<file path="src/rtl/hicore_icb_fill_master.sv">
// hicore_icb_fill_master
// ICB initiator that either fills a word range with a pattern (mode=0) or
// reads the range back and XOR-folds it into a checksum (mode=1).
// Up to MAX_OUTS commands may be in flight, so a one-cycle-latency
// responder sees one command per cycle.
// Optional build macro: HICORE_FILL_INCR_EN -- when defined, word i of a
// fill is written with pattern + i instead of pattern.
module hicore_icb_fill_master #(
    parameter int ADDR_W   = 32,
    parameter int LEN_W    = 16,
    parameter int MAX_OUTS = 2
) (
    input  logic              clk,
    input  logic              rst,
    input  logic              start,
    input  logic              mode,
    input  logic [ADDR_W-1:0] base_addr,
    input  logic [LEN_W-1:0]  len,
    input  logic [31:0]       pattern,
    output logic              busy,
    output logic              done,
    output logic              err,
    output logic [31:0]       checksum,
    output logic              icb_cmd_valid,
    input  logic              icb_cmd_ready,
    output logic              icb_cmd_read,
    output logic [ADDR_W-1:0] icb_cmd_addr,
    output logic [31:0]       icb_cmd_wdata,
    output logic [3:0]        icb_cmd_wmask,
    input  logic              icb_rsp_valid,
    output logic              icb_rsp_ready,
    input  logic              icb_rsp_err,
    input  logic [31:0]       icb_rsp_rdata
);

    localparam logic [1:0] S_IDLE  = 2'd0;
    localparam logic [1:0] S_RUN   = 2'd1;
    localparam logic [1:0] S_DRAIN = 2'd2;

    // Three bits hold any in-flight count from 0 up to the largest MAX_OUTS of 4
    localparam int              OUTS_W   = 3;
    localparam logic [OUTS_W-1:0] OUTS_MAX = OUTS_W'(MAX_OUTS);

    logic [1:0]        r_state;
    logic              r_mode;
    logic [ADDR_W-1:0] r_base;
    logic [LEN_W-1:0]  r_len;
    logic [31:0]       r_pattern;
    logic [LEN_W-1:0]  r_issued;
    logic [LEN_W-1:0]  r_received;
    logic [OUTS_W-1:0] r_outs;
    logic              r_busy;
    logic              r_done;
    logic              r_err;
    logic [31:0]       r_checksum;

    logic              w_canIssue;
    logic              w_cmdHs;
    logic              w_rspHs;
    logic              w_outsDec;
    logic [ADDR_W-1:0] w_addr;
    logic [31:0]       w_wdata;
    logic [LEN_W-1:0]  w_issuedNext;
    logic [LEN_W-1:0]  w_receivedNext;

    // Responses are always accepted so stray ones after a reset drain away
    assign icb_rsp_ready = 1'b1;

    assign busy     = r_busy;
    assign done     = r_done;
    assign err      = r_err;
    assign checksum = r_checksum;

    // A command is offered while words remain and the in-flight window has room
    assign w_canIssue = (r_state == S_RUN) && (r_issued < r_len) && (r_outs < OUTS_MAX);
    assign w_cmdHs    = w_canIssue && icb_cmd_ready;
    // Responses only count while an operation is live; in IDLE they are dropped
    assign w_rspHs    = icb_rsp_valid && (r_state != S_IDLE);
    // Guard against underflow, but allow a same-cycle command to balance it
    assign w_outsDec  = w_rspHs && ((r_outs != '0) || w_cmdHs);

    assign w_issuedNext   = r_issued + LEN_W'(1);
    assign w_receivedNext = r_received + LEN_W'(1);

    // Word address wraps modulo 2^ADDR_W purely through adder overflow
    assign w_addr = r_base + (ADDR_W'(r_issued) << 2);

`ifdef HICORE_FILL_INCR_EN
    assign w_wdata = r_pattern + 32'(r_issued);
`else
    assign w_wdata = r_pattern;
`endif

    // Command fields derive from registers only, so they stay stable until accepted
    always_comb begin
        icb_cmd_valid = w_canIssue;
        icb_cmd_read  = w_canIssue && r_mode;
        icb_cmd_addr  = w_canIssue ? w_addr : '0;
        icb_cmd_wmask = (w_canIssue && !r_mode) ? 4'hF : 4'h0;
        icb_cmd_wdata = (w_canIssue && !r_mode) ? w_wdata : 32'h0;
    end

    // Operation sequencing, counters and result accumulation
    always_ff @(posedge clk) begin
        if (rst) begin
            r_state    <= S_IDLE;
            r_mode     <= 1'b0;
            r_base     <= '0;
            r_len      <= '0;
            r_pattern  <= 32'h0;
            r_issued   <= '0;
            r_received <= '0;
            r_outs     <= '0;
            r_busy     <= 1'b0;
            r_done     <= 1'b0;
            r_err      <= 1'b0;
            r_checksum <= 32'h0;
        end else begin
            r_done <= 1'b0;
            case (r_state)
                S_IDLE: begin
                    if (start) begin
                        r_mode     <= mode;
                        r_base     <= base_addr & ~ADDR_W'(3);
                        r_len      <= len;
                        r_pattern  <= pattern;
                        r_issued   <= '0;
                        r_received <= '0;
                        r_outs     <= '0;
                        r_err      <= 1'b0;
                        r_checksum <= 32'h0;
                        r_busy     <= 1'b1;
                        // An empty range skips RUN and finishes straight out of DRAIN
                        r_state    <= (len == '0) ? S_DRAIN : S_RUN;
                    end
                end
                S_RUN, S_DRAIN: begin
                    if (w_cmdHs) begin
                        r_issued <= w_issuedNext;
                    end
                    case ({w_cmdHs, w_outsDec})
                        2'b10:   r_outs <= r_outs + OUTS_W'(1);
                        2'b01:   r_outs <= r_outs - OUTS_W'(1);
                        default: r_outs <= r_outs;
                    endcase
                    if (w_rspHs) begin
                        r_received <= w_receivedNext;
                        if (icb_rsp_err) begin
                            r_err <= 1'b1;
                        end
                        if (r_mode) begin
                            r_checksum <= r_checksum ^ icb_rsp_rdata;
                        end
                    end
                    if (w_rspHs && (w_receivedNext == r_len)) begin
                        r_done  <= 1'b1;
                        r_busy  <= 1'b0;
                        r_state <= S_IDLE;
                    end else if ((r_state == S_DRAIN) && (r_received == r_len)) begin
                        r_done  <= 1'b1;
                        r_busy  <= 1'b0;
                        r_state <= S_IDLE;
                    end else if ((r_state == S_RUN) && w_cmdHs && (w_issuedNext == r_len)) begin
                        r_state <= S_DRAIN;
                    end
                end
                default: begin
                    r_state <= S_IDLE;
                end
            endcase
        end
    end

endmodule

</file>
<file path="config.mk">
export PLATFORM = asap7
export DESIGN_NAME = hicore_icb_fill_master
export DESIGN_NICKNAME = d
export VERILOG_FILES = /design/src/rtl/hicore_icb_fill_master.sv
export SDC_FILE = /design/constraint.sdc
export NUM_CORES = 1
export LEC_CHECK = 0
export ABC_AREA = 1
export BUFFER_PORTS_ARGS = -buffer_cell BUFx2_ASAP7_75t_R
export CORE_UTILIZATION = 45
export CORNER = TC
export DETAILED_ROUTE_END_ITERATION = 7
export HOLD_SLACK_MARGIN = 6.0
export PLACE_DENSITY_LB_ADDON = 0.08
export SYNTH_ARGS = -nofsm -noshare
export SYNTH_HDL_FRONTEND = slang
export SYNTH_SLANG_ARGS = --single-unit
</file>
<file path="constraint.sdc">
# times in ps, capacitances in fF
create_clock -name clk -period 600 [get_ports clk]
set_clock_uncertainty 5 [all_clocks]
set_input_delay 180 -clock clk [delete_from_list [all_inputs] [get_ports clk]]
set_output_delay 180 -clock clk [all_outputs]
set_load 0.5 [all_outputs]
</file>
==> flow_summary.toml, run 1 <==
[status]
status = "finished with violations"
violations = "negative setup slack"

[critical_path]
slowest_delay_ps = 57
arrival_ps = 465
startpoint_type = "register"
path_delay_family = "compound AO/OA/AOI/OAI gates"
critPathRequiredTime_ps = 415
rr_worst_depth = 17
cp-end-kind = "primary output"
crit_chain = "NOR2x1 > FAx1 > INVx1 > OA21x2 > OA21x2 > AO21x1 > AO21x2 > NAND3x1 > AOI21x1 > BUFx3 > OA21x2 > OA21x2 > BUFx3"
slowest_stage = "DFFHQNx1"
timing.rr.start = "r_issued[14]$_SDFFE_PP0P_"
cpMostUsedCell = "OA21x2"
reg2reg_slack_ps = 125
rr_endpoint = "r_issued[5]$_SDFFE_PP0P_"
crit_fanout = 7
cp_num_buf_inv = 3
critPathKind = "reg -> out"

[pwr]
p_int_uw = 880.4
power_frac_seq_pct = 32.7
swShare_pct = 36.16
p_leak_uw = 0.1728
cellPowerDensity_nw_per_um2 = 7824
pwr-share-clk_pct = 19.6
switchingPower_uw = 498.7
pwr-share-comb_pct = 47.6
peakVddDrop_mv = 2.792

[sta]
slew_violations = 0
fin_crit_sh_pct = 108.3
hold_viol = 0
setup_viol = 38
period_needed_ps = 649.9
tightest_slew_ps = 233.1
max_freq_mhz = 1539
relSlewSlack_pct = 27.14
rsz0062_at_grt = "true"
setup_ws_ps = -49.91

[final_layout]
multiInputGateArea_um2 = 88.95
fin_util_pct = 54.69
final_cell_count_no_fill = 1668
nNetsFinal = 1645
seq_area_um2 = 44.10
layout-drive-gt1-share_pct = 41.67
fillers = 1828
area_delta_synth_final_pct = 19.21
n_antenna_cell = 0

[clock_tree]
clk_latency_ps = 87
htree_num_levels = 4
numCtsBuffers = 17
clk_pin_slew_ps = 16
cts_tree = "built"
clock_sinks = 151
cts-root-buf = "BUFx4"
clockBufferDepth = 2

[synthesis]
synth-compound-area-share_pct = 23.32
syn-instance-count = 1293
mappedNetlistArea_um2 = 147.9
synth-seq-area-share_pct = 29.77
async_reset_ff_share_pct = 0
yosysWarningCount = 1
yosys.area.top_type = "DFFHQNx1"
synth_comb_area_leader = "simple AND/OR/NAND/NOR gates"
synth_xor_area_share_pct = 7.315
synth_seq_cells = 151
synthAdderAreaFrac_pct = 1.163
synth_cell_types = 39
synth-simple-area-share_pct = 27.94
synth_top_cells_by_area = "DFFHQNx1 30%, OA21x2 11%, INVx1 6.2%"
synthFlopType = "DFFHQNx1"
synth_area_per_cell_um2 = 0.1144
synth_top_area_share_pct = 29.77

[detailed_routing]
vias = 11470
avgViaCountPerCell = 6.874
drtIter0Drc = 147
drc = 0
routed_wl_mm = 3.550
wl_per_cell_um = 2.128
ant_nets = 0
dr.pass1.iters = 4

[die]
die_w_um = 20.13
dieArea_um2 = 405.1
die_y_um = 20.13
initial_core_util_pct = 45.88
rows = 66
core_region_area_um2 = 322.4
ios = 225

[hold_path]
hold_depth = 2
hp-class = "reg -> reg"
min_from = "r_outs[2]$_SDFFE_PP0P_"
hold_path_end = "r_outs[2]$_SDFFE_PP0P_"

[global_routing]
grt_pass1_wl_mm = 5.319
grt_usage_pct = 10.20
grt_pass1_vias = 10470
grt-ovfl-total = 0
grt_max_degree = 100

[placement]
io_buffers = 219
hpwlAfterDp_mm = 2.633
place_ws_ps = 9.086
dp.cells = 1593
gp_congestion = 0.5812

[flow_run]
cap_violations = 0
==> layout by cell type, fill, tap and decap left out, types with 6 or more instances in the layout <==
cell type,n
DFFHQNx1,146
NAND3x1,23
INVx1,203
MAJx2,10
NOR3x1,6
NAND2x1,85
OAI21x1,19
OR4x1,10
BUFx3,114
AND5x1,6
AO21x1,76
BUFx2,155
INVx2,7
OR3x1,42
BUFx10,19
AND3x1,92
AOI21x1,49
XOR2x2,38
OA21x2,159
OA211x2,9
NOR2x1,100
BUFx6f,21
AND4x1,7
AND2x2,41
NAND2x2,9
INVx3,7
AO32x1,12
XNOR2x2,24
==> worst register-to-register path: stages (launching register included) <==
cell,delay [ps]
DFFHQNx2,76
BUFx3,29
INVx2,10
NOR2x1,10
NOR2x1,20
AND4x1,38
NAND2x1,12
NAND2x1,18
AOI21x1,24
BUFx6f,29
BUFx6f,21
BUFx3,17
BUFx3,21
NAND2x2,19
NAND2x2,31
NAND2x1,33
OR2x2,28
AND3x1,23
==> cell type report <==
cell class,instances,share of cell area [%]
multi-input combinational,849,50.46
sequential,151,25.02
timing repair buffer,291,14.17
inverter,211,5.310
clock buffer,25,2.539
tap,132,2.183
clock inverter,6,0.2481
tie,3,0.07444
==> power by group through the flow <==
| stage | clock (uW) | sequential, uW | combinational [uW] |
|---|---|---|---|
| finish | 271 | 451 | 657 |
| CTS | 274 | 452 | 601 |
| global route | 283 | 455 | 689 |
| global placement | 0 | 462 | 586 |
| detailed placement | 0 | 462 | 588 |
| floorplan | 0 | 445 | 508 |
==> sequential cells by signal, summed over array words and instances (netlist names) <==
signal      count
r_pattern      32
done            1
checksum       32
r_state         2
r_base         30
r_outs          3
busy            1
r_issued       16
err             1
r_received     16
r_mode          1
r_len          16
==> per-layer routing <==
metal / wire length [um] / GRT usage, % / vias up
M5: 128 / 2.910 / 0
M6: 0 / 0 / 0
M7: 0 / 0 / -
M3: 1665 / 19.67 / 551
M4: 283 / 3.097 / 119
M1: - / - / 4650
M2: 1473 / 24.15 / 6145
==> Yosys cell counts (6+ instances only) <==
library cell / count
AND2x2: 46
AND3x1: 92
AND4x1: 7
AND5x1: 6
AO21x1: 78
AO32x1: 12
AOI21x1: 49
BUFx2: 68
BUFx3: 7
DFFHQNx1: 151
INVx1: 208
MAJx2: 10
NAND2x1: 89
NAND3x1: 23
NOR2x1: 101
NOR3x1: 6
OA211x2: 9
OA21x2: 159
OAI21x1: 19
OR3x1: 42
OR4x1: 10
XNOR2x2: 24
XOR2x2: 38
==> cell families after synthesis <==
kind of cell	after synthesis
other	2
buffers and inverters	291
adder cells (fa/ha/maj)	12
XOR/XNOR	67
flip-flops	151
AND/OR/NAND/NOR	437
AO/OA/AOI/OAI	333
==> metrics by stage <==
step	hold WS [ps]	TNS, ps	area, um2	total power (uW)
final	61.61	-907.2	176.3	1379
after global routing	65.21	-1952	176.3	1427
after CTS	62.20	-1024	171.7	1326
after detailed placement	62.03	0	164.3	1050
after global placement	61.39	0	164.3	1048
after floorplan	58.98	0	147.9	952.8
==> timing repair <==
action | in CTS | in global routing
endpoints found under the setup margin | 68 | 67
hold buffers | 0 | 0
cloned | 0 | 7
setup buffers | 19 | 18
pin swaps | 30 | 23
gates resized for setup | 35 | 88
==> worst max-delay path by stage <==
stage,endpoint,cells past startpoint,start
4_1_cts,icb_cmd_addr[23],13,r_base[2]$_SDFFE_PP0P_
3_3_place_gp,icb_cmd_addr[22],13,r_base[2]$_SDFFE_PP0P_
3_5_place_dp,icb_cmd_addr[22],13,r_base[2]$_SDFFE_PP0P_
6_report,icb_cmd_addr[22],13,r_issued[0]$_SDFFE_PP0P_
5_1_grt,icb_cmd_addr[17],14,r_issued[0]$_SDFFE_PP0P_
2_1_floorplan,icb_cmd_addr[27],13,r_issued[1]$_SDFFE_PP0P_
No activity file was read; power rests on OpenSTA's default activity.
==> run 2, diff against run 1 <==
Settings changed: CORE_ASPECT_RATIO set to 1.75, HOLD_SLACK_MARGIN 6.0 to unset.
==> flow_summary.toml, run 2 (synthesis gave the netlist of run 1 again) <==
[sta]
hold_viol = 0
setup_viol = 30
slew_violations = 0
fin_crit_sh_pct = 108.0
period_needed_ps = 647.7
setup_ws_ps = -47.70
tightest_slew_ps = 240.5
rsz0062_at_grt = "true"
max_freq_mhz = 1544
relSlewSlack_pct = 24.86

[clock_tree]
clock_sinks = 151
clk_latency_ps = 85
numCtsBuffers = 17
clockBufferDepth = 2
htree_num_levels = 4
clk_pin_slew_ps = 13
cts-root-buf = "BUFx8"
cts_tree = "built"

[die]
dieArea_um2 = 408.0
ios = 225
core_region_area_um2 = 324.6
die_w_um = 15.70
die_y_um = 25.98
initial_core_util_pct = 45.56
rows = 88

[critical_path]
arrival_ps = 463
critPathRequiredTime_ps = 415
crit_fanout = 5
cp-end-kind = "primary output"
critPathKind = "reg -> out"
startpoint_type = "register"
reg2reg_slack_ps = 123

[placement]
place_ws_ps = 17.89
io_buffers = 219
place_area_um2 = 166.1
gp_congestion = 0.5808
hpwlAfterDp_mm = 2.851

[final_layout]
n_antenna_cell = 0
layout_commonest_cell = "INVx1"
area_delta_synth_final_pct = 22.09
nNetsFinal = 1658
final_cell_mix = "203 x INVx1, 188 x BUFx2, 159 x OA21x2"
layout-drive-gt1-share_pct = 42.41
stdcell_area_um2 = 180.6

[global_routing]
grt_max_degree = 63
grt-ovfl-total = 0
grt_usage_pct = 10.82
grt_pass1_vias = 10980
grt_pass1_wl_mm = 5.572

[detailed_routing]
vias = 11580
dr_wl_m4_um = 281
avgViaCountPerCell = 6.712
routed_wl_mm = 3.707
wl_m3_mm = 2.066
top_layer = "M5"
drtIter0Drc = 173
drt-m2-wl_mm = 1.231
wl_per_cell_um = 2.149
dr.pass1.iters = 4
ant_nets = 0
drc = 0

[status]
status = "finished with violations"
violations = "negative setup slack"

[flow_run]
cap_violations = 0

[pwr]
cellPowerDensity_nw_per_um2 = 8282
p_leak_uw = 0.1766
peakVddDrop_mv = 2.649

[hold_path]
hp-class = "reg -> reg"
## run 2: cell types whose count changed in the layout (fill, tap and decap cells not counted), sizes merged
cell     previous run  this run
BUF               316       326
CKINVDC             0         1
INV               217       219
## run 2: final cells by class
class / count / area [um2]
fillers: 1889 / 144.1
multi-input cells: 849 / 88.72
flip-flops and latches: 151 / 44.16
repair buffers: 304 / 25.09
inverters: 211 / 9.375
clock buffers: 22 / 6.809
well taps: 176 / 5.132
clock inverters: 9 / 1.137
tie cells: 3 / 0.1312
## run 2: where the power goes
part | total, uW | internal, uW | switching [uW]
Clock | 399 | 252 | 147
Sequential | 451 | 399 | 52.0
Combinational | 645 | 317 | 328
## run 2: critical path, cell delays in order (launching register included)
cell	delay, ps
DFFHQNx1	56
NOR2x1	23
FAx1	27
INVx1	24
OA21x2	28
OA21x2	25
AO21x2	28
AO21x1	27
NAND3x1	24
INVx1	15
OA21x2	35
NAND2x2	20
AND2x4	22
NOR2x1	10
BUFx3	18
## run 2: path summary, 6_finish.rpt
kind | from | depth (start not counted) | endpoint
setup / recovery | r_base[2]$_SDFFE_PP0P_ | 14 | icb_cmd_addr[28]
hold / removal | busy$_SDFFE_PP0P_ | 2 | busy$_SDFFE_PP0P_
setup reg to reg | r_issued[2]$_SDFFE_PP0P_ | 15 | r_issued[7]$_SDFFE_PP0P_
hold reg to reg | busy$_SDFFE_PP0P_ | 2 | busy$_SDFFE_PP0P_
## run 2: per-stage QoR
step,setup TNS [ps],instances,power [uW],hold slack [ps],utilization (%)
after detailed placement,0,1642,1060,62.53,51.17
after CTS,-823.5,1687,1463,63.39,54.26
after floorplan,0,1294,952.8,58.98,-
final,-761.4,1725,1495,63.35,55.62
after global placement,0,1642,1057,61.28,51.17
after global routing,-1350,1725,1542,67.10,55.62
## run 2: layer usage
layer | track usage [%] | up-vias
M4 | 3.073 | 123
M2 | 20.36 | 6247
M1 | - | 4676
M5 | 3.402 | 0
M3 | 25.05 | 533
M6 | 0 | 0
M7 | 0 | -
## run 2: timing repair
action	4_1_cts	5_1_grt
gates resized for setup	38	34
hold buffers	0	0
gates cloned	0	3
pin swaps	18	23
setup buffers	14	36
setup endpoints to repair	51	49
